Note: the PDK is modified. The flow below ran on ASAP7 with modified .lib files, in which the cells' delays, pin capacitances and power were randomly rescaled. The results are therefore not those of the original ASAP7. The other PDK files (.lef, .gds, wire RC) are unchanged.

==> src/rtl/imm_ext_pkg.sv <==
// Shared constants for the immediate-extension unit: extension mode encodings
// and the width of the mode field.
package imm_ext_pkg;

  localparam int MODE_W = 2;

  typedef logic [MODE_W-1:0] ext_mode_t;

  localparam ext_mode_t EXT_SEXT = 2'b00;
  localparam ext_mode_t EXT_ZEXT = 2'b01;
  localparam ext_mode_t EXT_LUI  = 2'b10;
  localparam ext_mode_t EXT_BR   = 2'b11;

endpackage

==> src/rtl/imm_extend_pipe_if.sv <==
// Decode-side and ALU-side valid/ready bundle of the immediate-extension FIFO.
// The slave modport is the extension unit, the master modport its environment.
interface imm_extend_pipe_if
  import imm_ext_pkg::*;
#(
  parameter int IN_W  = 16,
  parameter int OUT_W = 32,
  parameter int TAG_W = 5
);
  logic              in_valid;
  logic              in_ready;
  ext_mode_t         in_mode;
  logic [IN_W-1:0]   in_imm;
  logic [TAG_W-1:0]  in_tag;
  logic              out_valid;
  logic              out_ready;
  logic [OUT_W-1:0]  out_data;
  logic [TAG_W-1:0]  out_tag;
  logic              out_neg;

  modport slave (
    input  in_valid, in_mode, in_imm, in_tag, out_ready,
    output in_ready, out_valid, out_data, out_tag, out_neg
  );

  modport master (
    output in_valid, in_mode, in_imm, in_tag, out_ready,
    input  in_ready, out_valid, out_data, out_tag, out_neg
  );
endinterface

==> src/rtl/imm_ext_core.sv <==
// Combinational extension of a raw immediate into an operand-width word
// according to the selected mode.
module imm_ext_core
  import imm_ext_pkg::*;
#(
  parameter int IN_W  = 16,
  parameter int OUT_W = 32
) (
  input  ext_mode_t        mode_i,
  input  logic [IN_W-1:0]  imm_i,
  output logic [OUT_W-1:0] ext_o
);

  logic [OUT_W-1:0] sext_w;

  assign sext_w = {{(OUT_W-IN_W){imm_i[IN_W-1]}}, imm_i};

  always_comb begin
    ext_o = '0;
    case (mode_i)
      EXT_SEXT: ext_o = sext_w;
      EXT_ZEXT: ext_o = {{(OUT_W-IN_W){1'b0}}, imm_i};
      EXT_LUI:  ext_o = {imm_i, {(OUT_W-IN_W){1'b0}}};
      // The top two sign copies fall off; OUT_W >= IN_W+2 keeps them redundant.
      EXT_BR:   ext_o = {sext_w[OUT_W-3:0], 2'b00};
      default:  ext_o = '0;
    endcase
  end

endmodule

==> src/rtl/imm_extend_pipe.sv <==
// Buffered immediate-extension stage: extends on entry, then queues the
// result with its tag in a small register FIFO ahead of the ALU operand mux.
module imm_extend_pipe
  import imm_ext_pkg::*;
#(
  parameter int IN_W  = 16,
  parameter int OUT_W = 32,
  parameter int DEPTH = 2,
  parameter int TAG_W = 5
) (
  input  logic                   clk,
  input  logic                   rst_n,
  input  logic                   flush,
  imm_extend_pipe_if.slave       bus,
  output logic [$clog2(DEPTH):0] count
);

  localparam int CNT_W = $clog2(DEPTH) + 1;
  localparam int PTR_W = (DEPTH > 1) ? $clog2(DEPTH) : 1;
  localparam logic [CNT_W-1:0] DEPTH_C  = CNT_W'(DEPTH);
  localparam logic [PTR_W-1:0] PTR_LAST = PTR_W'(DEPTH - 1);
  localparam logic [PTR_W-1:0] PTR_ONE  = PTR_W'(1);
  localparam logic [CNT_W-1:0] CNT_ONE  = CNT_W'(1);

  if (OUT_W < IN_W + 2) begin : g_bad_width
    $error("imm_extend_pipe: OUT_W must be at least IN_W+2");
  end
  if ((DEPTH < 1) || ((DEPTH & (DEPTH - 1)) != 0)) begin : g_bad_depth
    $error("imm_extend_pipe: DEPTH must be a power of 2");
  end

  typedef struct packed {
    logic [OUT_W-1:0] data;
    logic [TAG_W-1:0] tag;
    logic             neg;
  } entry_t;

  entry_t           mem_q [DEPTH];
  entry_t           wr_entry;
  logic [OUT_W-1:0] ext_w;
  logic [PTR_W-1:0] wr_q, wr_d, rd_q, rd_d;
  logic [CNT_W-1:0] count_q, count_d;
  logic             push, pop;

  imm_ext_core #(
    .IN_W  (IN_W),
    .OUT_W (OUT_W)
  ) u_core (
    .mode_i (bus.in_mode),
    .imm_i  (bus.in_imm),
    .ext_o  (ext_w)
  );

  // in_ready depends only on registered occupancy and flush, never on out_ready.
  assign bus.in_ready  = (count_q < DEPTH_C) & ~flush;
  assign bus.out_valid = (count_q != '0);
  assign push = bus.in_valid & bus.in_ready;
  assign pop  = bus.out_valid & bus.out_ready & ~flush;

  assign wr_entry = '{data: ext_w, tag: bus.in_tag, neg: bus.in_imm[IN_W-1]};

  always_comb begin
    wr_d    = wr_q;
    rd_d    = rd_q;
    count_d = count_q;
    if (flush) begin
      wr_d    = '0;
      rd_d    = '0;
      count_d = '0;
    end else begin
      if (push) wr_d = (wr_q == PTR_LAST) ? '0 : wr_q + PTR_ONE;
      if (pop)  rd_d = (rd_q == PTR_LAST) ? '0 : rd_q + PTR_ONE;
      case ({push, pop})
        2'b10:   count_d = count_q + CNT_ONE;
        2'b01:   count_d = count_q - CNT_ONE;
        default: count_d = count_q;
      endcase
    end
  end

  always_ff @(posedge clk or negedge rst_n) begin
    if (!rst_n) begin
      wr_q    <= '0;
      rd_q    <= '0;
      count_q <= '0;
    end else begin
      wr_q    <= wr_d;
      rd_q    <= rd_d;
      count_q <= count_d;
    end
  end

  // Payload needs no reset: the head is masked to zero whenever the FIFO is empty.
  always_ff @(posedge clk) begin
    if (push) mem_q[wr_q] <= wr_entry;
  end

  assign bus.out_data = bus.out_valid ? mem_q[rd_q].data : '0;
  assign bus.out_tag  = bus.out_valid ? mem_q[rd_q].tag  : '0;
  assign bus.out_neg  = bus.out_valid ? mem_q[rd_q].neg  : 1'b0;
  assign count        = count_q;

endmodule

==> src/flat_wrapper.sv <==
// flat-port wrapper written by rule: the top's interface ports become plain ports
module imm_extend_pipe_flat import imm_ext_pkg::*;
#(
  parameter int IN_W  = 16,
  parameter int OUT_W = 32,
  parameter int DEPTH = 2,
  parameter int TAG_W = 5
)
  (clk, rst_n, flush, count, bus_in_valid, bus_in_mode, bus_in_imm, bus_in_tag, bus_out_ready, bus_in_ready, bus_out_valid, bus_out_data, bus_out_tag, bus_out_neg);
  imm_extend_pipe_if #(.IN_W(IN_W), .OUT_W(OUT_W), .TAG_W(TAG_W)) bus_i ();
  input  logic clk;
  input  logic rst_n;
  input  logic flush;
  output logic [$clog2(DEPTH):0] count;
  input wire logic [$bits(bus_i.in_valid)-1:0] bus_in_valid;
  input wire logic [$bits(bus_i.in_mode)-1:0] bus_in_mode;
  input wire logic [$bits(bus_i.in_imm)-1:0] bus_in_imm;
  input wire logic [$bits(bus_i.in_tag)-1:0] bus_in_tag;
  input wire logic [$bits(bus_i.out_ready)-1:0] bus_out_ready;
  output wire logic [$bits(bus_i.in_ready)-1:0] bus_in_ready;
  output wire logic [$bits(bus_i.out_valid)-1:0] bus_out_valid;
  output wire logic [$bits(bus_i.out_data)-1:0] bus_out_data;
  output wire logic [$bits(bus_i.out_tag)-1:0] bus_out_tag;
  output wire logic [$bits(bus_i.out_neg)-1:0] bus_out_neg;
  assign bus_i.in_valid = bus_in_valid;
  assign bus_i.in_mode = bus_in_mode;
  assign bus_i.in_imm = bus_in_imm;
  assign bus_i.in_tag = bus_in_tag;
  assign bus_i.out_ready = bus_out_ready;
  assign bus_in_ready = bus_i.in_ready;
  assign bus_out_valid = bus_i.out_valid;
  assign bus_out_data = bus_i.out_data;
  assign bus_out_tag = bus_i.out_tag;
  assign bus_out_neg = bus_i.out_neg;
  imm_extend_pipe #(.IN_W(IN_W), .OUT_W(OUT_W), .DEPTH(DEPTH), .TAG_W(TAG_W)) u_core (.clk(clk), .rst_n(rst_n), .flush(flush), .bus(bus_i), .count(count));
endmodule
==> config.mk <==
export PLATFORM = asap7
export DESIGN_NAME = imm_extend_pipe_flat
export DESIGN_NICKNAME = d
export VERILOG_FILES = /design/src/rtl/imm_ext_pkg.sv /design/src/rtl/imm_extend_pipe_if.sv /design/src/rtl/imm_ext_core.sv /design/src/rtl/imm_extend_pipe.sv /design/src/flat_wrapper.sv
export SDC_FILE = /design/constraint.sdc
export NUM_CORES = 1
export LEC_CHECK = 0
export BC_NLDM_LIB_FILES = /design/modified/asap7sc7p5t_AO_RVT_FF_nldm_211120.lib /design/modified/asap7sc7p5t_INVBUF_RVT_FF_nldm_220122.lib /design/modified/asap7sc7p5t_OA_RVT_FF_nldm_211120.lib /design/modified/asap7sc7p5t_SIMPLE_RVT_FF_nldm_211120.lib /design/modified/asap7sc7p5t_SEQ_RVT_FF_nldm_220123.lib
export BUFFER_PORTS_ARGS = -buffer_cell BUFx2_ASAP7_75t_R
export CORE_MARGIN = 1
export CORE_UTILIZATION = 50
export CORNER = BC
export DETAILED_ROUTE_END_ITERATION = 12
export PLACE_DENSITY = 0.73
export SLEW_MARGIN = 20
export SYNTH_ARGS = -nofsm -noshare
export SYNTH_HDL_FRONTEND = slang
export SYNTH_SLANG_ARGS = --single-unit
==> constraint.sdc <==
# times in ps, capacitances in fF
create_clock -name clk -period 240 [get_ports clk]
set_clock_uncertainty 20 [all_clocks]
set_input_delay 36 -clock clk [delete_from_list [all_inputs] [get_ports clk]]
set_output_delay 36 -clock clk [all_outputs]
set_load 2 [all_outputs]
==> asap7_excerpts/config.mk <==
# Some lines of asap7/config.mk
# The design's config.mk overrides what is set with ?=.
export DONT_USE_CELLS          = *x1p*_ASAP7* *xp*_ASAP7*
export DONT_USE_CELLS          += SDF* ICG*
export IO_PLACER_H             ?= M4
export IO_PLACER_V             ?= M5
export PLACE_DENSITY ?= 0.60
export MIN_ROUTING_LAYER       ?= M2
export MIN_CLK_ROUTING_LAYER   ?= M4
export MAX_ROUTING_LAYER       ?= M7
==> asap7_excerpts/tech.lef <==
# Some lines of asap7/lef/asap7_tech_1x_201209.lef
LAYER M1
  TYPE ROUTING ;
  DIRECTION VERTICAL ;
  PITCH 0.036 ;
  WIDTH 0.018 ;
END M1
LAYER M2
  TYPE ROUTING ;
  DIRECTION HORIZONTAL ;
  WIDTH 0.018 ;
  PITCH 0.045 0.036 ;
END M2
LAYER M3
  TYPE ROUTING ;
  DIRECTION VERTICAL ;
  PITCH 0.036 ;
  WIDTH 0.018 ;
END M3
LAYER M4
  TYPE ROUTING ;
  DIRECTION HORIZONTAL ;
  PITCH 0.048 ;
  WIDTH 0.024 ;
END M4
LAYER M5
  TYPE ROUTING ;
  DIRECTION VERTICAL ;
  PITCH 0.048 ;
  WIDTH 0.024 ;
END M5
LAYER M6
  TYPE ROUTING ;
  DIRECTION HORIZONTAL ;
  PITCH 0.064 ;
  WIDTH 0.032 ;
END M6
LAYER M7
  TYPE ROUTING ;
  DIRECTION VERTICAL ;
  PITCH 0.064 ;
  WIDTH 0.032 ;
  TYPE ROUTING ;
  DIRECTION VERTICAL ;
END M7
# Some lines of asap7/lef/asap7sc7p5t_28_R_1x_220121a.lef
SITE asap7sc7p5t
  CLASS CORE ;
  SIZE 0.054 BY 0.270 ;
END asap7sc7p5t
==> asap7_excerpts/setRC.tcl <==
# Some lines of asap7/setRC.tcl
# Resistance in kohm and capacitance in fF, per um of wire. Final timing uses extracted values instead.
set_layer_rc -layer M2 -resistance 4.62311E-02 -capacitance 1.84542E-01
set_layer_rc -layer M3 -resistance 3.63251E-02 -capacitance 1.53955E-01
set_layer_rc -layer M4 -resistance 2.03083E-02 -capacitance 1.89434E-01
set_layer_rc -layer M5 -resistance 1.93005E-02 -capacitance 1.71593E-01
set_layer_rc -layer M6 -resistance 1.18619E-02 -capacitance 1.76146E-01
set_layer_rc -layer M7 -resistance 1.25311E-02 -capacitance 1.47030E-01
set_wire_rc -signal -resistance 3.23151E-02 -capacitance 1.73323E-01
set_wire_rc -clock -resistance 5.13971E-02 -capacitance 1.44549E-01
==> asap7_excerpts/modified/cells.lib <==
/* modified .lib: these are not the original PDK's values */
/* Excerpt of the modified library that the flow read. It holds, for a selection of cell families,
   the type with the most instances after synthesis (run 1). Some cells of the worst setup path
   after layout (run 1) are included. Delay tables are given for some arcs of that path, cut to the
   rows and columns near its slews and loads. Where several tables fit an arc's edges, the slowest
   sets its delay; tables that set no delay on this path are left out. Further tables are examples,
   with their first few index points only. Units and nominal conditions, the same in each file, are
   given once. Everything else is left out. */
/* /design/modified/asap7sc7p5t_AO_RVT_FF_nldm_211120.lib (modified) */
library (asap7sc7p5t_AO_RVT_FF_nldm_211120) {
  delay_model : table_lookup;
  capacitive_load_unit (1,ff);
  leakage_power_unit : "1pW";
  time_unit : "1ps";
  voltage_unit : "1V";
  nom_voltage : 0.77;
  lu_table_template (delay_template_7x7_x1) {
    variable_1 : input_net_transition;
    variable_2 : total_output_net_capacitance;
  }
  cell (AO21x1_ASAP7_75t_R) {
    area : 0.08748;
    leakage_power () {
      value : 113.181;
    }
    pin (Y) {
      direction : output;
      function : "(A1 * A2) + (B)";
      max_capacitance : 46.08;
      timing () {
        related_pin : "A1";
        timing_sense : positive_unate;
        timing_type : combinational;
        cell_rise (delay_template_7x7_x1) {
          index_1 ("5, 10, 20");
          index_2 ("0.72, 1.44, 2.88");
          values ( \
            "11.5672, 13.7011, 17.5232", \
            "12.3908, 14.5282, 18.3452", \
            "13.7545, 15.9309, 19.7886" \
          );
        }
      }
    }
    pin (A1) {
      direction : input;
      capacitance : 0.508407;
    }
    pin (A2) {
      direction : input;
      capacitance : 0.520022;
    }
    pin (B) {
      direction : input;
      capacitance : 0.52026;
    }
  }
}
/* /design/modified/asap7sc7p5t_INVBUF_RVT_FF_nldm_220122.lib (modified) */
library (asap7sc7p5t_INVBUF_RVT_FF_nldm_211120) {
  lu_table_template (delay_template_7x7_x1) {
    variable_1 : input_net_transition;
    variable_2 : total_output_net_capacitance;
  }
  power_lut_template (power_template_7x7_x1) {
    variable_1 : input_transition_time;
    variable_2 : total_output_net_capacitance;
  }
  cell (BUFx2_ASAP7_75t_R) {
    area : 0.0729;
    leakage_power () {
      value : 213.967;
    }
    pin (Y) {
      direction : output;
      function : "A";
      max_capacitance : 92.16;
      timing () {
        related_pin : "A";
        timing_sense : positive_unate;
        timing_type : combinational;
        cell_rise (delay_template_7x7_x1) {
          index_1 ("5, 10");
          index_2 ("1.44, 2.88, 5.76");
          values ( \
            "7.82813, 9.23894, 11.7406", \
            "8.76875, 10.176, 12.6792" \
          );
        }
      }
      internal_power () {
        related_pin : "A";
        rise_power (power_template_7x7_x1) {
          index_1 ("5, 10");
          index_2 ("1.44, 2.88");
          values ( \
            "0.218548, 0.228521", \
            "0.212006, 0.220691" \
          );
        }
      }
    }
    pin (A) {
      direction : input;
      capacitance : 0.519338;
    }
  }
  cell (BUFx3_ASAP7_75t_R) {
    area : 0.08748;
    pin (Y) {
      direction : output;
      function : "A";
      max_capacitance : 92.16;
      timing () {
        related_pin : "A";
        timing_sense : positive_unate;
        timing_type : combinational;
        cell_rise (delay_template_7x7_x1) {
          index_1 ("40, 80, 160");
          index_2 ("11.52, 23.04");
          values ( \
            "17.9443, 24.1918", \
            "20.8899, 27.1749", \
            "24.6566, 30.8992" \
          );
        }
      }
    }
    pin (A) {
      direction : input;
      capacitance : 0.624162;
    }
  }
  cell (INVx1_ASAP7_75t_R) {
    area : 0.04374;
    leakage_power () {
      value : 66.537;
    }
    pin (Y) {
      direction : output;
      function : "!A";
      max_capacitance : 46.08;
      timing () {
        related_pin : "A";
        timing_sense : negative_unate;
        timing_type : combinational;
        cell_rise (delay_template_7x7_x1) {
          index_1 ("5, 10, 20");
          index_2 ("0.72, 1.44");
          values ( \
            "4.7877, 6.60815", \
            "6.15016, 8.15834", \
            "8.0783, 10.7458" \
          );
        }
      }
    }
    pin (A) {
      direction : input;
      capacitance : 0.704227;
    }
  }
}
/* /design/modified/asap7sc7p5t_OA_RVT_FF_nldm_211120.lib (modified) */
library (asap7sc7p5t_OA_RVT_FF_nldm_211120) {
  lu_table_template (delay_template_7x7_x1) {
    variable_1 : input_net_transition;
    variable_2 : total_output_net_capacitance;
  }
  power_lut_template (power_template_7x7_x1) {
    variable_1 : input_transition_time;
    variable_2 : total_output_net_capacitance;
  }
  cell (OA211x2_ASAP7_75t_R) {
    area : 0.11664;
    leakage_power () {
      value : 253.8;
    }
    pin (Y) {
      direction : output;
      function : "(A1 * B * C) + (A2 * B * C)";
      max_capacitance : 92.16;
      timing () {
        related_pin : "B";
        timing_sense : positive_unate;
        timing_type : combinational;
        when : "(A1 * !A2 * C)";
        cell_rise (delay_template_7x7_x1) {
          index_1 ("10, 20, 40");
          index_2 ("1.44, 2.88");
          values ( \
            "14.4932, 16.4755", \
            "15.9665, 17.949", \
            "18.2715, 20.271" \
          );
        }
      }
      internal_power () {
        related_pin : "C";
        when : "(!A1 * A2 * B)";
        rise_power (power_template_7x7_x1) {
          index_1 ("5, 10, 20");
          index_2 ("1.44, 2.88");
          values ( \
            "0.316851, 0.325134", \
            "0.313913, 0.321915", \
            "0.310266, 0.317027" \
          );
        }
      }
    }
    pin (A1) {
      direction : input;
      capacitance : 0.454579;
    }
    pin (A2) {
      direction : input;
      capacitance : 0.479152;
    }
    pin (B) {
      direction : input;
      capacitance : 0.367094;
    }
    pin (C) {
      direction : input;
      capacitance : 0.375699;
    }
  }
}
/* /design/modified/asap7sc7p5t_SIMPLE_RVT_FF_nldm_211120.lib (modified) */
library (asap7sc7p5t_SIMPLE_RVT_FF_nldm_250407) {
  lu_table_template (delay_template_7x7) {
    variable_1 : input_net_transition;
    variable_2 : total_output_net_capacitance;
  }
  cell (AND3x1_ASAP7_75t_R) {
    area : 0.08748;
    cell_leakage_power : 101.882;
    leakage_power () {
      value : 101.882;
    }
    pin (Y) {
      direction : output;
      function : "(A * B * C)";
      max_capacitance : 46.08;
      timing () {
        related_pin : "A";
        timing_sense : positive_unate;
        timing_type : combinational;
        cell_rise (delay_template_7x7) {
          index_1 ("5, 10");
          index_2 ("0.72, 1.44");
          values ( \
            "13.1482, 15.2851", \
            "14.1964, 16.3214" \
          );
        }
      }
    }
    pin (A) {
      direction : input;
      capacitance : 0.483458;
    }
    pin (B) {
      direction : input;
      capacitance : 0.453211;
    }
    pin (C) {
      direction : input;
      capacitance : 0.477609;
    }
  }
  cell (NAND2x1_ASAP7_75t_R) {
    area : 0.08748;
    cell_leakage_power : 82.5158;
    leakage_power () {
      value : 82.5158;
    }
    pin (Y) {
      direction : output;
      function : "(!A) + (!B)";
      max_capacitance : 46.08;
      timing () {
        related_pin : "A";
        timing_sense : negative_unate;
        timing_type : combinational;
        cell_rise (delay_template_7x7) {
          index_1 ("20, 40");
          index_2 ("5.76, 11.52");
          values ( \
            "17.1937, 27.1035", \
            "21.7685, 31.6784" \
          );
        }
      }
    }
    pin (A) {
      direction : input;
      capacitance : 1.07898;
    }
    pin (B) {
      direction : input;
      capacitance : 1.08055;
    }
  }
  cell (NOR2x1_ASAP7_75t_R) {
    area : 0.08748;
    cell_leakage_power : 62.3871;
    leakage_power () {
      value : 62.3871;
    }
    pin (Y) {
      direction : output;
      function : "(!A * !B)";
      max_capacitance : 46.08;
      timing () {
        related_pin : "A";
        timing_sense : negative_unate;
        timing_type : combinational;
        cell_rise (delay_template_7x7) {
          index_1 ("5, 10");
          index_2 ("0.72, 1.44");
          values ( \
            "5.35426, 6.84497", \
            "6.316, 7.85429" \
          );
        }
      }
    }
    pin (A) {
      direction : input;
      capacitance : 1.00228;
    }
    pin (B) {
      direction : input;
      capacitance : 1.01585;
    }
  }
  cell (OR3x1_ASAP7_75t_R) {
    area : 0.08748;
    cell_leakage_power : 101.929;
    leakage_power () {
      value : 101.929;
    }
    pin (Y) {
      direction : output;
      function : "(A) + (B) + (C)";
      max_capacitance : 46.08;
      timing () {
        related_pin : "A";
        timing_sense : positive_unate;
        timing_type : combinational;
        cell_rise (delay_template_7x7) {
          index_1 ("5, 10");
          index_2 ("0.72, 1.44");
          values ( \
            "5.19248, 6.27437", \
            "5.92394, 7.00721" \
          );
        }
      }
    }
    pin (A) {
      direction : input;
      capacitance : 0.62101;
    }
    pin (B) {
      direction : input;
      capacitance : 0.582528;
    }
    pin (C) {
      direction : input;
      capacitance : 0.613955;
    }
  }
  cell (TIEHIx1_ASAP7_75t_R) {
    area : 0.04374;
    cell_leakage_power : 1.09835;
    leakage_power () {
      value : 1.09835;
    }
    pin (H) {
      direction : output;
      function : "1";
    }
  }
  cell (XNOR2x2_ASAP7_75t_R) {
    area : 0.16038;
    cell_leakage_power : 311.817;
    leakage_power () {
      value : 311.817;
    }
    pin (Y) {
      direction : output;
      function : "(A * B) + (!A * !B)";
      max_capacitance : 92.16;
      timing () {
        related_pin : "A";
        timing_sense : non_unate;
        timing_type : combinational;
        cell_rise (delay_template_7x7) {
          index_1 ("5, 10");
          index_2 ("1.44, 2.88");
          values ( \
            "15.1368, 16.792", \
            "15.9802, 17.6394" \
          );
        }
      }
    }
    pin (A) {
      direction : input;
      capacitance : 1.01731;
    }
    pin (B) {
      direction : input;
      capacitance : 0.95348;
    }
  }
}
/* /design/modified/asap7sc7p5t_SEQ_RVT_FF_nldm_220123.lib (modified) */
library (asap7sc7p5t_SEQ_RVT_FF_nldm_220123) {
  lu_table_template (delay_template_7x7) {
    variable_1 : input_net_transition;
    variable_2 : total_output_net_capacitance;
  }
  power_lut_template (passive_power_template_7x1) {
    variable_1 : input_transition_time;
  }
  cell (DFFASRHQNx1_ASAP7_75t_R) {
    area : 0.37908;
    pin (QN) {
      direction : output;
      function : "IQN";
      max_capacitance : 46.08;
      timing () {
        related_pin : "CLK";
        timing_sense : non_unate;
        timing_type : rising_edge;
        cell_fall (delay_template_7x7) {
          index_1 ("5, 10, 20");
          index_2 ("5.76, 11.52");
          values ( \
            "29.3227, 37.4014", \
            "30.1209, 38.1993", \
            "31.5796, 39.6565" \
          );
        }
      }
    }
    pin (CLK) {
      direction : input;
      capacitance : 0.392459;
    }
    pin (D) {
      direction : input;
      capacitance : 0.486275;
    }
    pin (RESETN) {
      direction : input;
      capacitance : 0.626269;
    }
    pin (SETN) {
      direction : input;
      capacitance : 0.908279;
    }
    ff (IQN,IQNN) {
      clear : "!SETN";
      clocked_on : "CLK";
      next_state : "!D";
      preset : "!RESETN";
    }
  }
  cell (DFFHQNx1_ASAP7_75t_R) {
    area : 0.2916;
    leakage_power () {
      value : 287.833;
    }
    pin (QN) {
      direction : output;
      function : "IQN";
      max_capacitance : 46.08;
    }
    pin (CLK) {
      direction : input;
      capacitance : 0.407168;
      internal_power () {
        when : "(!D * !QN)";
        fall_power (passive_power_template_7x1) {
          index_1 ("5, 10");
          values ( \
            "1.1752, 1.16571" \
          );
        }
      }
    }
    pin (D) {
      direction : input;
      capacitance : 0.484653;
    }
    ff (IQN,IQNN) {
      clocked_on : "CLK";
      next_state : "!D";
    }
  }
}
# results with the modified .lib
# Word level (Yosys, flattened, before mapping)
# Memory sizes are Yosys's and may differ from the RTL's.
# Index checks and enable logic that the tools add are counted.
# Widths: inputs -> output; s select.
[word_totals] regBits=4 ramBits=76 input_bits=28 out_inout_bits=42 wordCells=38 mem_count=1
[memory_table] name="u_core.mem_q" depth=2 word_bits=38 rd=1 rd_clocked_by_memory_dff=0 wr=1 line_no="imm_extend_pipe.sv:38" text="entry_t mem_q [DEPTH];"
[op_classes] addsub=4 order_cmp=1 n_eq_ne=5 n_mux=14 n_bitwise=5 n_reduce_logical=5
[op_table] op="$pmux 32 s4" count=1
[op_table] op="$mux 32" count=1
[op_table] op="$mux 1" count=9
[op_table] op="$eq 2x2->1 const B" count=3
[op_table] op="$reduce_bool 2->1" count=3
[op_table] op="$mux 5" count=1
[op_table] op="$and 1x1->1" count=4
[op_table] op="$eq 2x1->1 const B" count=2
[op_table] op="$pmux 2 s2" count=1
[op_table] op="$reduce_bool 3->1" count=1
[op_table] op="$add 1x1->1 const B" count=2
[op_table] op="$add 2x1->2 const B" count=1
[op_table] op="$logic_not 2->1" count=1
[op_table] op="$lt 2x2->1 const B" count=1
[op_table] op="$mux 2" count=1
[op_table] op="$sub 2x1->2 const B" count=1
[op_table] op="$not 1->1" count=1

# Longest topological paths before layout
# Gate-level depths: netlist (run 1).
[logic_depth] word_depth=6 ltp_mapped=6

# Modules after synthesis
# From an unflattened synthesis (run 1), not the netlist that was laid out.
[hier_totals] cells_unflattened=554 hier_area_um2=65.158
[modules_own_cells] module="imm_extend_pipe" n_inst=1 cells_each=494 area_per_inst_um2=58.714
[modules_own_cells] module="imm_ext_core" n_inst=1 cells_each=60 area_per_inst_um2=6.444

# Least setup slack after synthesis (run 1)
# No wires, ideal clock.
[synth_path] path_type="input to output" from="input port flush" to="output port bus_in_ready" t_arrival_ps=90.2 t_required_ps=184.0 slack_ps=93.8 cell_stages=5 path_buffers=3 cell_sequence="BUFx3 -> INVx3 -> BUFx3 -> BUFx2 -> AND2x2"
[synth_via] elab_chain_cells=2
[synth_rtl] item="start: declaration" line_no="flat_wrapper.sv:13" text="input logic flush;"
[synth_rtl] item="$not 1->1" line_no="imm_extend_pipe.sv:55" text="assign bus.in_ready = (count_q < DEPTH_C) & ~flush;"
[synth_rtl] item="$and 1x1->1" line_no="imm_extend_pipe.sv:55"
[synth_rtl] item="end: declaration" line_no="flat_wrapper.sv:20" text="output wire logic [$bits(bus_i.in_ready)-1:0] bus_in_ready;"
# No other way between the ends.

# Worst setup path after layout (run 1)
[layout_path] from="register u_core.count_q[1] (netlist: u_core.count[1])" to="output port bus_out_data[3]"
[layout_via] elab_chain_cells=2
[layout_rtl] item="start: declaration" line_no="imm_extend_pipe.sv:42" text="logic [CNT_W-1:0] count_q, count_d;"
[layout_rtl] item="start signal: assignment" line_no="imm_extend_pipe.sv:89" text="count_q <= count_d;"
[layout_rtl] item="$reduce_bool 2->1" line_no="imm_extend_pipe.sv:56" text="assign bus.out_valid = (count_q != '0);"
[layout_rtl] item="$mux 32" line_no="imm_extend_pipe.sv:98" text="assign bus.out_data = bus.out_valid ? mem_q[rd_q].data : '0;"
[layout_rtl] item="end: declaration" line_no="flat_wrapper.sv:22" text="output wire logic [$bits(bus_i.out_data)-1:0] bus_out_data;"
# No other way between the ends.

# Use of the excerpt's cells after synthesis (run 1)
[synth_cells_by_type] cell="INVx1" count=80 total_area_um2=3.499
[synth_cells_by_type] cell="DFFHQNx1" count=76 total_area_um2=22.162
[synth_cells_by_type] cell="BUFx2" count=73 total_area_um2=5.322
[synth_cells_by_type] cell="AO21x1" count=45 total_area_um2=3.937
[synth_cells_by_type] cell="NAND2x1" count=41 total_area_um2=3.587
[synth_cells_by_type] cell="OA211x2" count=39 total_area_um2=4.549
[synth_cells_by_type] cell="AND3x1" count=22 total_area_um2=1.925
[synth_cells_by_type] cell="BUFx3" count=13 total_area_um2=1.137
[synth_cells_by_type] cell="DFFASRHQNx1" count=4 total_area_um2=1.516
[synth_cells_by_type] cell="XNOR2x2" count=2 total_area_um2=0.321
[synth_cells_by_type] cell="NOR2x1" count=2 total_area_um2=0.175
[synth_cells_by_type] cell="OR3x1" count=2 total_area_um2=0.175
[synth_cells_by_type] cell="TIEHIx1" count=1 total_area_um2=0.044
[synth_cells_by_type] cell="other types (18)" count=139 total_area_um2=22.147
[synth_cells_by_type] cell="total" count=539 total_area_um2=70.494

# Slew, load and delay along the final worst setup path (run 1)
# Loads are pin plus wire capacitance. Wire resistance can move a delay away from a plain table lookup.
[layout_launch] path_type="register to output" launch_clk_at_ps=26.9
[layout_arcs] cell="DFFASRHQNx1" pins="CLK -> QN" edges="rise -> fall" wire_delay_in_ps=0.0 input_slew_ps=9.8 fanout=6 output_load_fF=5.96 cell_delay_ps=29.8 out_arrival_ps=56.7
[layout_arcs] cell="NAND2x1" pins="A -> Y" edges="fall -> rise" wire_delay_in_ps=1.1 input_slew_ps=23.1 fanout=17 output_load_fF=11.28 cell_delay_ps=25.7 out_arrival_ps=83.5
[layout_arcs] cell="BUFx3" pins="A -> Y" edges="rise -> rise" wire_delay_in_ps=2.7 input_slew_ps=51.3 fanout=25 output_load_fF=15.13 cell_delay_ps=19.5 out_arrival_ps=105.7
[layout_arcs] cell="OA211x2" pins="B -> Y" edges="rise -> rise" wire_delay_in_ps=2.7 input_slew_ps=23.7 fanout=1 output_load_fF=0.83 cell_delay_ps=15.5 out_arrival_ps=123.9
[layout_arcs] cell="BUFx2" pins="A -> Y" edges="rise -> rise" wire_delay_in_ps=0.1 input_slew_ps=6.3 fanout=1 output_load_fF=2.22 cell_delay_ps=8.7 out_arrival_ps=132.7
[layout_capture] t_arrival_ps=133.1 t_required_ps=184.0 slack_ps=50.9

# results with the modified .lib
==> results of run 1 <==
[through the flow]
step	instances	utilization	setup WS (ps)	cell area (um2)
3_5_place_dp	616	0.525	62.1	72.1
2_1_floorplan	542	-	93.8	70.6
5_1_grt	635	0.539	46.2	73.9
4_1_cts	635	0.539	51.5	73.9
6_report	635	0.539	50.9	73.9
3_3_place_gp	616	0.525	67.9	72.1
[flip-flops by register name (all words and copies together), names as in the netlist]
signal,cells
u_core.count,2
u_core.mem_q,76
u_core.rd_q,1
u_core.wr_q,1
[placed cells by master, fill, tap and decap left out, types with 2 or more instances in the layout]
cell / count
AND2x2: 8
AND3x1: 22
AND4x1: 8
AND5x1: 2
AO21x1: 45
AO21x2: 2
AO22x1: 14
AO31x2: 29
AOI21x1: 3
BUFx2: 75
BUFx3: 7
BUFx4: 9
BUFx6f: 2
DFFASRHQNx1: 4
DFFHQNx1: 76
INVx1: 80
INVx2: 2
INVx3: 2
NAND2x1: 41
NOR2x1: 2
OA211x2: 39
OA21x2: 32
OA31x2: 30
OR3x1: 2
TIEHIx1: 4
XNOR2x2: 2
[cells in the mapped netlist, types with 13 or more instances]
master	number	area, um2
OA211x2	39	4.55
BUFx2	73	5.32
NAND2x1	41	3.59
AND3x1	22	1.92
OA21x2	32	3.27
INVx1	80	3.50
AO22x1	14	1.84
DFFHQNx1	76	22.2
BUFx3	13	1.14
AO21x1	45	3.94
OA31x2	30	6.56
AO31x2	29	6.77
[final cells by class]
cell class	instances	area (um2)	area share
Timing Repair Buffer	82	6.23	0.0842
Sequential cell	80	23.7	0.320
Clock inverter	2	0.131	0.00177
Tap cell	86	2.51	0.0339
Multi-Input combinational cell	286	36.1	0.489
Clock buffer	13	1.47	0.0199
Inverter	82	3.63	0.0491
Tie cell	4	0.175	0.00237
[metal layers]
layer  share of wire  global-route usage
M7                 0                   0
M6                 0                   0
M5             0.015              0.0148
M4             0.095              0.0314
M3              0.48               0.169
M2              0.41               0.203
[worst max-delay path by stage]
stage                                           start                             to  slack [ps]  cells after the start
after floorplan                                 flush                   bus_in_ready          94                      5
after global placement                   bus_in_valid  u_core.mem_q[1][24]$_DFFE_PP_          68                      5
after detailed placement                 bus_in_valid  u_core.mem_q[1][24]$_DFFE_PP_          62                      5
after CTS                 u_core.count[1]$_DFFE_PN0P_                bus_out_data[2]          52                      4
after global routing      u_core.count[1]$_DFFE_PN0P_                bus_out_data[2]          46                      4
final                     u_core.count[1]$_DFFE_PN0P_                bus_out_data[3]          51                      4
[critical path: stages, from the launching register on]
cell and delay (ps):
DFFASRHQNx1 30, NAND2x1 26, BUFx3 19, OA211x2 16
BUFx2 9
[report_power, final]
part / leakage, nW / switching, mW / internal [mW]
combinational: 47.8 / 0.245 / 0.458
sequential: 22.7 / 0.0697 / 1.19
clock: 3.00 / 0.146 / 0.147
[logic make-up (layout without fill, tap and decap cells)]
family,Yosys count,after routing
buffers and inverters,172,179
other,1,4
AO/OA/AOI/OAI,197,197
flip-flops,80,80
XOR/XNOR,2,2
AND/OR/NAND/NOR,87,87
[timing repair]
| item | 4_1_cts | 5_1_grt |
|---|---|---|
| endpoints found under the hold margin | 5 | 0 |
| setup buffers | 0 | 0 |
| hold buffers | 4 | 0 |
==> metrics.yaml, run 1 <==
detailed_routing:
  route.m3.wl_um: 649
  drt-initial-drc-count: 114
  wl_per_cell_um: 2.15
  viasPerCell: 7.23
  drt-pass1-iter-count: 3
  vias: 4593
  ant_nets: 0
  wl_m4_um: 129
  m2_length_um: 562
  routed_wl_mm: 1.36
  route.detailed.drc: 0
grt:
  grt_pass1_vias: 4261
  grt_pass1_wl_mm: 2.13
  grt.overflow.total: 0
  track_usage: 0.0860
  grt_max_degree: 59
sta:
  timing.setup.tns_ps: 0
  period_needed_ps: 189
  period_share: 0.788
  worst-slew-pin-transition_ps: 87.9
  hold_viol: 0
  grt_setup_unrepaired: "false"
  drv_slew: 0
  hold_slack_ps: 6.21
  fmax_mhz: 5290
  finalSetupViolations: 0
  slew_headroom: 0.725
synthesis:
  synth_xor_area_frac: 0.00455
  synth_comb_area_leader: "compound AO/OA/AOI/OAI gates"
  synth-compound-area-share: 0.397
  synthSimpleGateAreaFrac: 0.111
  ys_seq_area_frac: 0.336
  ys_seq_elements: 80
  yosysUniqueCellTypes: 31
  synth_flop_cell: "DFFHQNx1"
  async_flop_share: 0.0500
  yosys.area_share.adder: 0
  synthesis.area_um2: 70.5
  syn_inst: 539
  avgSynthCellArea_um2: 0.131
  yosysWarnings: 1
min_path:
  hold_path_class: "in -> reg"
  min-delay-start: "flush"
  hold_path_depth: 3
  holdPathEnd: "u_core.count[0]$_DFFE_PN0P_"
clock_network:
  cts_resized: 0
  clockRootBuffer: "BUFx4"
  cts_tree: "done"
  clk_latency_ps: 27
  cts.sinks: 80
  clock_path_buffers: 2
  numCtsBuffers: 9
  clk_pin_slew_ps: 10
  cts_max_level: 3
finish:
  layout-drive-gt1-share: 0.446
  final_nets: 573
  n_antenna_cell: 0
  fill_cells: 707
  area_growth_pct: 4.90
floorplanning:
  die-area_um2: 192
  start_util: 0.513
  fp-row-count: 43
  core_um2: 137
  io-pin-count: 70
  die_w_um: 13.9
  dieHeight_um: 13.9
critical_path:
  rrSetupSlack_ps: 54
  critPathLaunchType: "flip-flop"
  crit_path_end_kind: "output port"
  worst-path-max-fanout: 25
  r2r-start: "u_core.count[1]$_DFFE_PN0P_"
  reg2reg_to: "u_core.mem_q[1][24]$_DFFE_PP_"
  critPathKind: "reg -> out"
  r2r_cells: 4
  worstPathRequired_ps: 184
  critPathArrivalTime_ps: 133
power:
  power_density_mw_per_mm2: 30500
  ir_worst_vdd_uv: 7480
  p_leak_nw: 73.5
  finalPower_mw: 2.25
place:
  hpwl_um: 927
  place_congestion: 0.574
  place.port_buffers: 69
flow_run:
  drv_cap: 0
run_status:
  status: "finished, final reports clean"
(Power assumes the default switching activity.)
==> run 2: changes to the inputs <==
==> constraint.sdc (replaced) <==
# times in ps, capacitances in fF
create_clock -name clk -period 180 [get_ports clk]
set_clock_uncertainty 20 [all_clocks]
set_input_delay 27 -clock clk [delete_from_list [all_inputs] [get_ports clk]]
set_output_delay 27 -clock clk [all_outputs]
set_load 2 [all_outputs]
# results with the modified .lib
==> run 2 against run 1 <==
  * Combinational power grew 35%
  * Sequential share of layout area shrank 0.66 points
  * Critical path depth did not move
  * Register-to-register slack got worse by 12 ps
  * Wire length grew 1.2%
  * Die area is the same
  * Clock power grew 48%
  * Count of clock-buffer cells in the layout increased by 2
  * Cell area rose by 2.1%
  * Final cell count rose by 2.5%
  * Flip-flop and latch count did not move
  * Utilization rose by 1.1 points
  * Critical endpoint is now bus_out_data[24]
  * Largest cell class unchanged
==> metrics.yaml, run 2 (synthesized netlist as in run 1, its figures left out) <==
run_status:
  status: "finished, final reports clean"
sta:
  drv_slew: 0  # unchanged
  worst-slew-pin-transition_ps: 71.1  # -16.8 ps
  period_needed_ps: 161
  hold_viol: 0  # unchanged
  finalSetupViolations: 0  # unchanged
  grt_setup_unrepaired: "false"
  timing.setup.tns_ps: 0  # unchanged
  slew_headroom: 0.778  # +0.0524
  period_share: 0.894
  fmax_mhz: 6220
clock_network:
  numCtsBuffers: 9  # unchanged
  clockRootBuffer: "BUFx4"
  clock_path_buffers: 2  # unchanged
  postCtsSetupBuffers: 0  # unchanged
  clk_latency_ps: 27  # about the same
  cts.sinks: 80  # unchanged
  clk_pin_slew_ps: 10  # about the same
  cts_tree: "done"
  cts_resized: 0  # unchanged
  cts_hold_buffers: 13  # +9
  cts_max_level: 3  # unchanged
critical_path:
  slowest_delay_ps: 23  # -7 ps
  critPathLaunchType: "flip-flop"
  cp_slowest_cell: "DFFASRHQNx1"
  worstPathRequired_ps: 133  # -51 ps
  crit_path_end_kind: "output port"
  worstSetupPathDepth: 4  # unchanged
  r2r_cells: 4  # unchanged
  crit_path_cell_trace: "BUFx6f, NAND2x1, OA211x2, BUFx2"
  critPathKind: "reg -> out"
  path_buf_inv: 2  # unchanged
  critPathLaunch: "u_core.rd_q$_DFFE_PN0P_"
  cp_top_family: "flip-flops"
  r2r-start: "u_core.count[1]$_DFFE_PN0P_"
  critPathArrivalTime_ps: 114  # -19 ps
  worst-path-max-fanout: 52  # +110%
  rrSetupSlack_ps: 42  # -12 ps
grt:
  grt_pass1_wl_mm: 2.18  # +2.3%
  grt_max_degree: 53  # -10%
  grt.overflow.total: 0  # unchanged
  grt_pass1_vias: 4447  # +4.4%
  track_usage: 0.0885  # +0.00250
power:
  p_leak_nw: 76.5  # +4.1%
  ir_worst_vdd_uv: 10700  # +43%
  power_density_mw_per_mm2: 40500  # +33%
  finalPower_mw: 3.06  # +36%
detailed_routing:
  m2_length_um: 549  # -2.3%
  route.m3.wl_um: 669  # +3.1%
  route.detailed.drc: 0  # unchanged
  wl_m4_um: 130  # +0.78%
  wl_per_cell_um: 2.12  # -1.3%
  ant_nets: 0  # unchanged
  drt-initial-drc-count: 86  # -25%
  viasPerCell: 7.23  # about the same
  vias: 4708  # +2.5%
  routed_wl_mm: 1.38  # +1.2%
  drt-pass1-iter-count: 4  # +1
min_path:
  hold_path_class: "in -> reg"
  hold_path_depth: 3  # unchanged
  min-delay-start: "bus_in_imm[1]"
floorplanning:
  start_util: 0.513  # unchanged
  fp-row-count: 43  # unchanged
  die-area_um2: 192  # unchanged
  dieHeight_um: 13.9  # unchanged
  io-pin-count: 70  # unchanged
  core_um2: 137  # unchanged
  die_w_um: 13.9  # unchanged
finish:
  final_cell_mix: "BUFx2, INVx1, DFFHQNx1"
  layout-drive-gt1-share: 0.462  # +0.0157
  fill_cells: 684  # -3.3%
  n_antenna_cell: 0  # unchanged
  mostFrequentLayoutCell: "BUFx2"
  largest_reg_flops: 76  # unchanged
  area_growth_pct: 7.09
  final_nets: 588  # +2.6%
  final_core_util: 0.550  # +0.0113
  regMostFlops: "u_core.mem_q"
place:
  hpwl_um: 938  # +1.2%
  place_congestion: 0.577  # +0.54%
  place.port_buffers: 69  # unchanged
flow_run:
  drv_cap: 0  # unchanged
[run 2: changes by cell type in the layout (fill, tap and decap cells not counted)]
| cell | before | now |
|---|---|---|
| BUFx6f | 2 | 4 |
| BUFx2 | 75 | 85 |
| BUFx12 | 1 | 2 |
| INVx2 | 2 | 1 |
| BUFx3 | 7 | 11 |
[run 2: final timing paths]
path	endpoint
worst max-delay path	bus_out_data[24]
worst min-delay path	u_core.mem_q[1][7]$_DFFE_PP_
worst max register to register	u_core.mem_q[1][34]$_DFFE_PP_
worst min register to register	u_core.mem_q[1][7]$_DFFE_PP_
max in group asynchronous	u_core.count[1]$_DFFE_PN0P_
min in group asynchronous	u_core.count[0]$_DFFE_PN0P_
[run 2: routing by layer]
layer / vias to the layer above / share of wire / track usage
M7: - / 0 / 0
M6: 0 / 0 / 0
M5: 0 / 0.021 / 0.0246
M4: 38 / 0.094 / 0.0252
M3: 247 / 0.49 / 0.174
M2: 2581 / 0.40 / 0.209
M1: 1842 / - / -
[run 2: stage by stage]
| stage | hold WS, ps | worst slack (ps) | area, um2 | instances |
|---|---|---|---|---|
| 6_report | 2.52 | 19.2 | 75.5 | 651 |
| 3_3_place_gp | 6.00 | 40.3 | 72.7 | 622 |
| 5_1_grt | 1.24 | 15.3 | 75.5 | 651 |
| 4_1_cts | 1.48 | 23.2 | 75.5 | 651 |
| 2_1_floorplan | -1.79 | 51.8 | 70.6 | 542 |
| 3_5_place_dp | 5.76 | 38.7 | 72.7 | 622 |
[run 2: worst min-delay path, cell delays in order]
cell and delay (ps):
BUFx2 8, AND4x1 9, AO21x1 11
[run 2: cell type report]
| type | count | area, um2 | area share |
|---|---|---|---|
| Clock inverter | 1 | 0.0729 | 0.000966 |
| Clock buffer | 15 | 1.78 | 0.0236 |
| Timing Repair Buffer | 97 | 7.52 | 0.0997 |
| Tap cell | 86 | 2.51 | 0.0332 |
| Sequential cell | 80 | 23.7 | 0.314 |
| Tie cell | 4 | 0.175 | 0.00232 |
| Multi-Input combinational cell | 286 | 36.1 | 0.479 |
| Inverter | 82 | 3.63 | 0.0481 |
[run 2: power by group]
group	switching, mW	leakage, nW	internal (mW)
logic	0.328	50.2	0.619
registers	0.0930	22.7	1.58
clock network	0.198	3.60	0.236
total	0.620	76.5	2.44
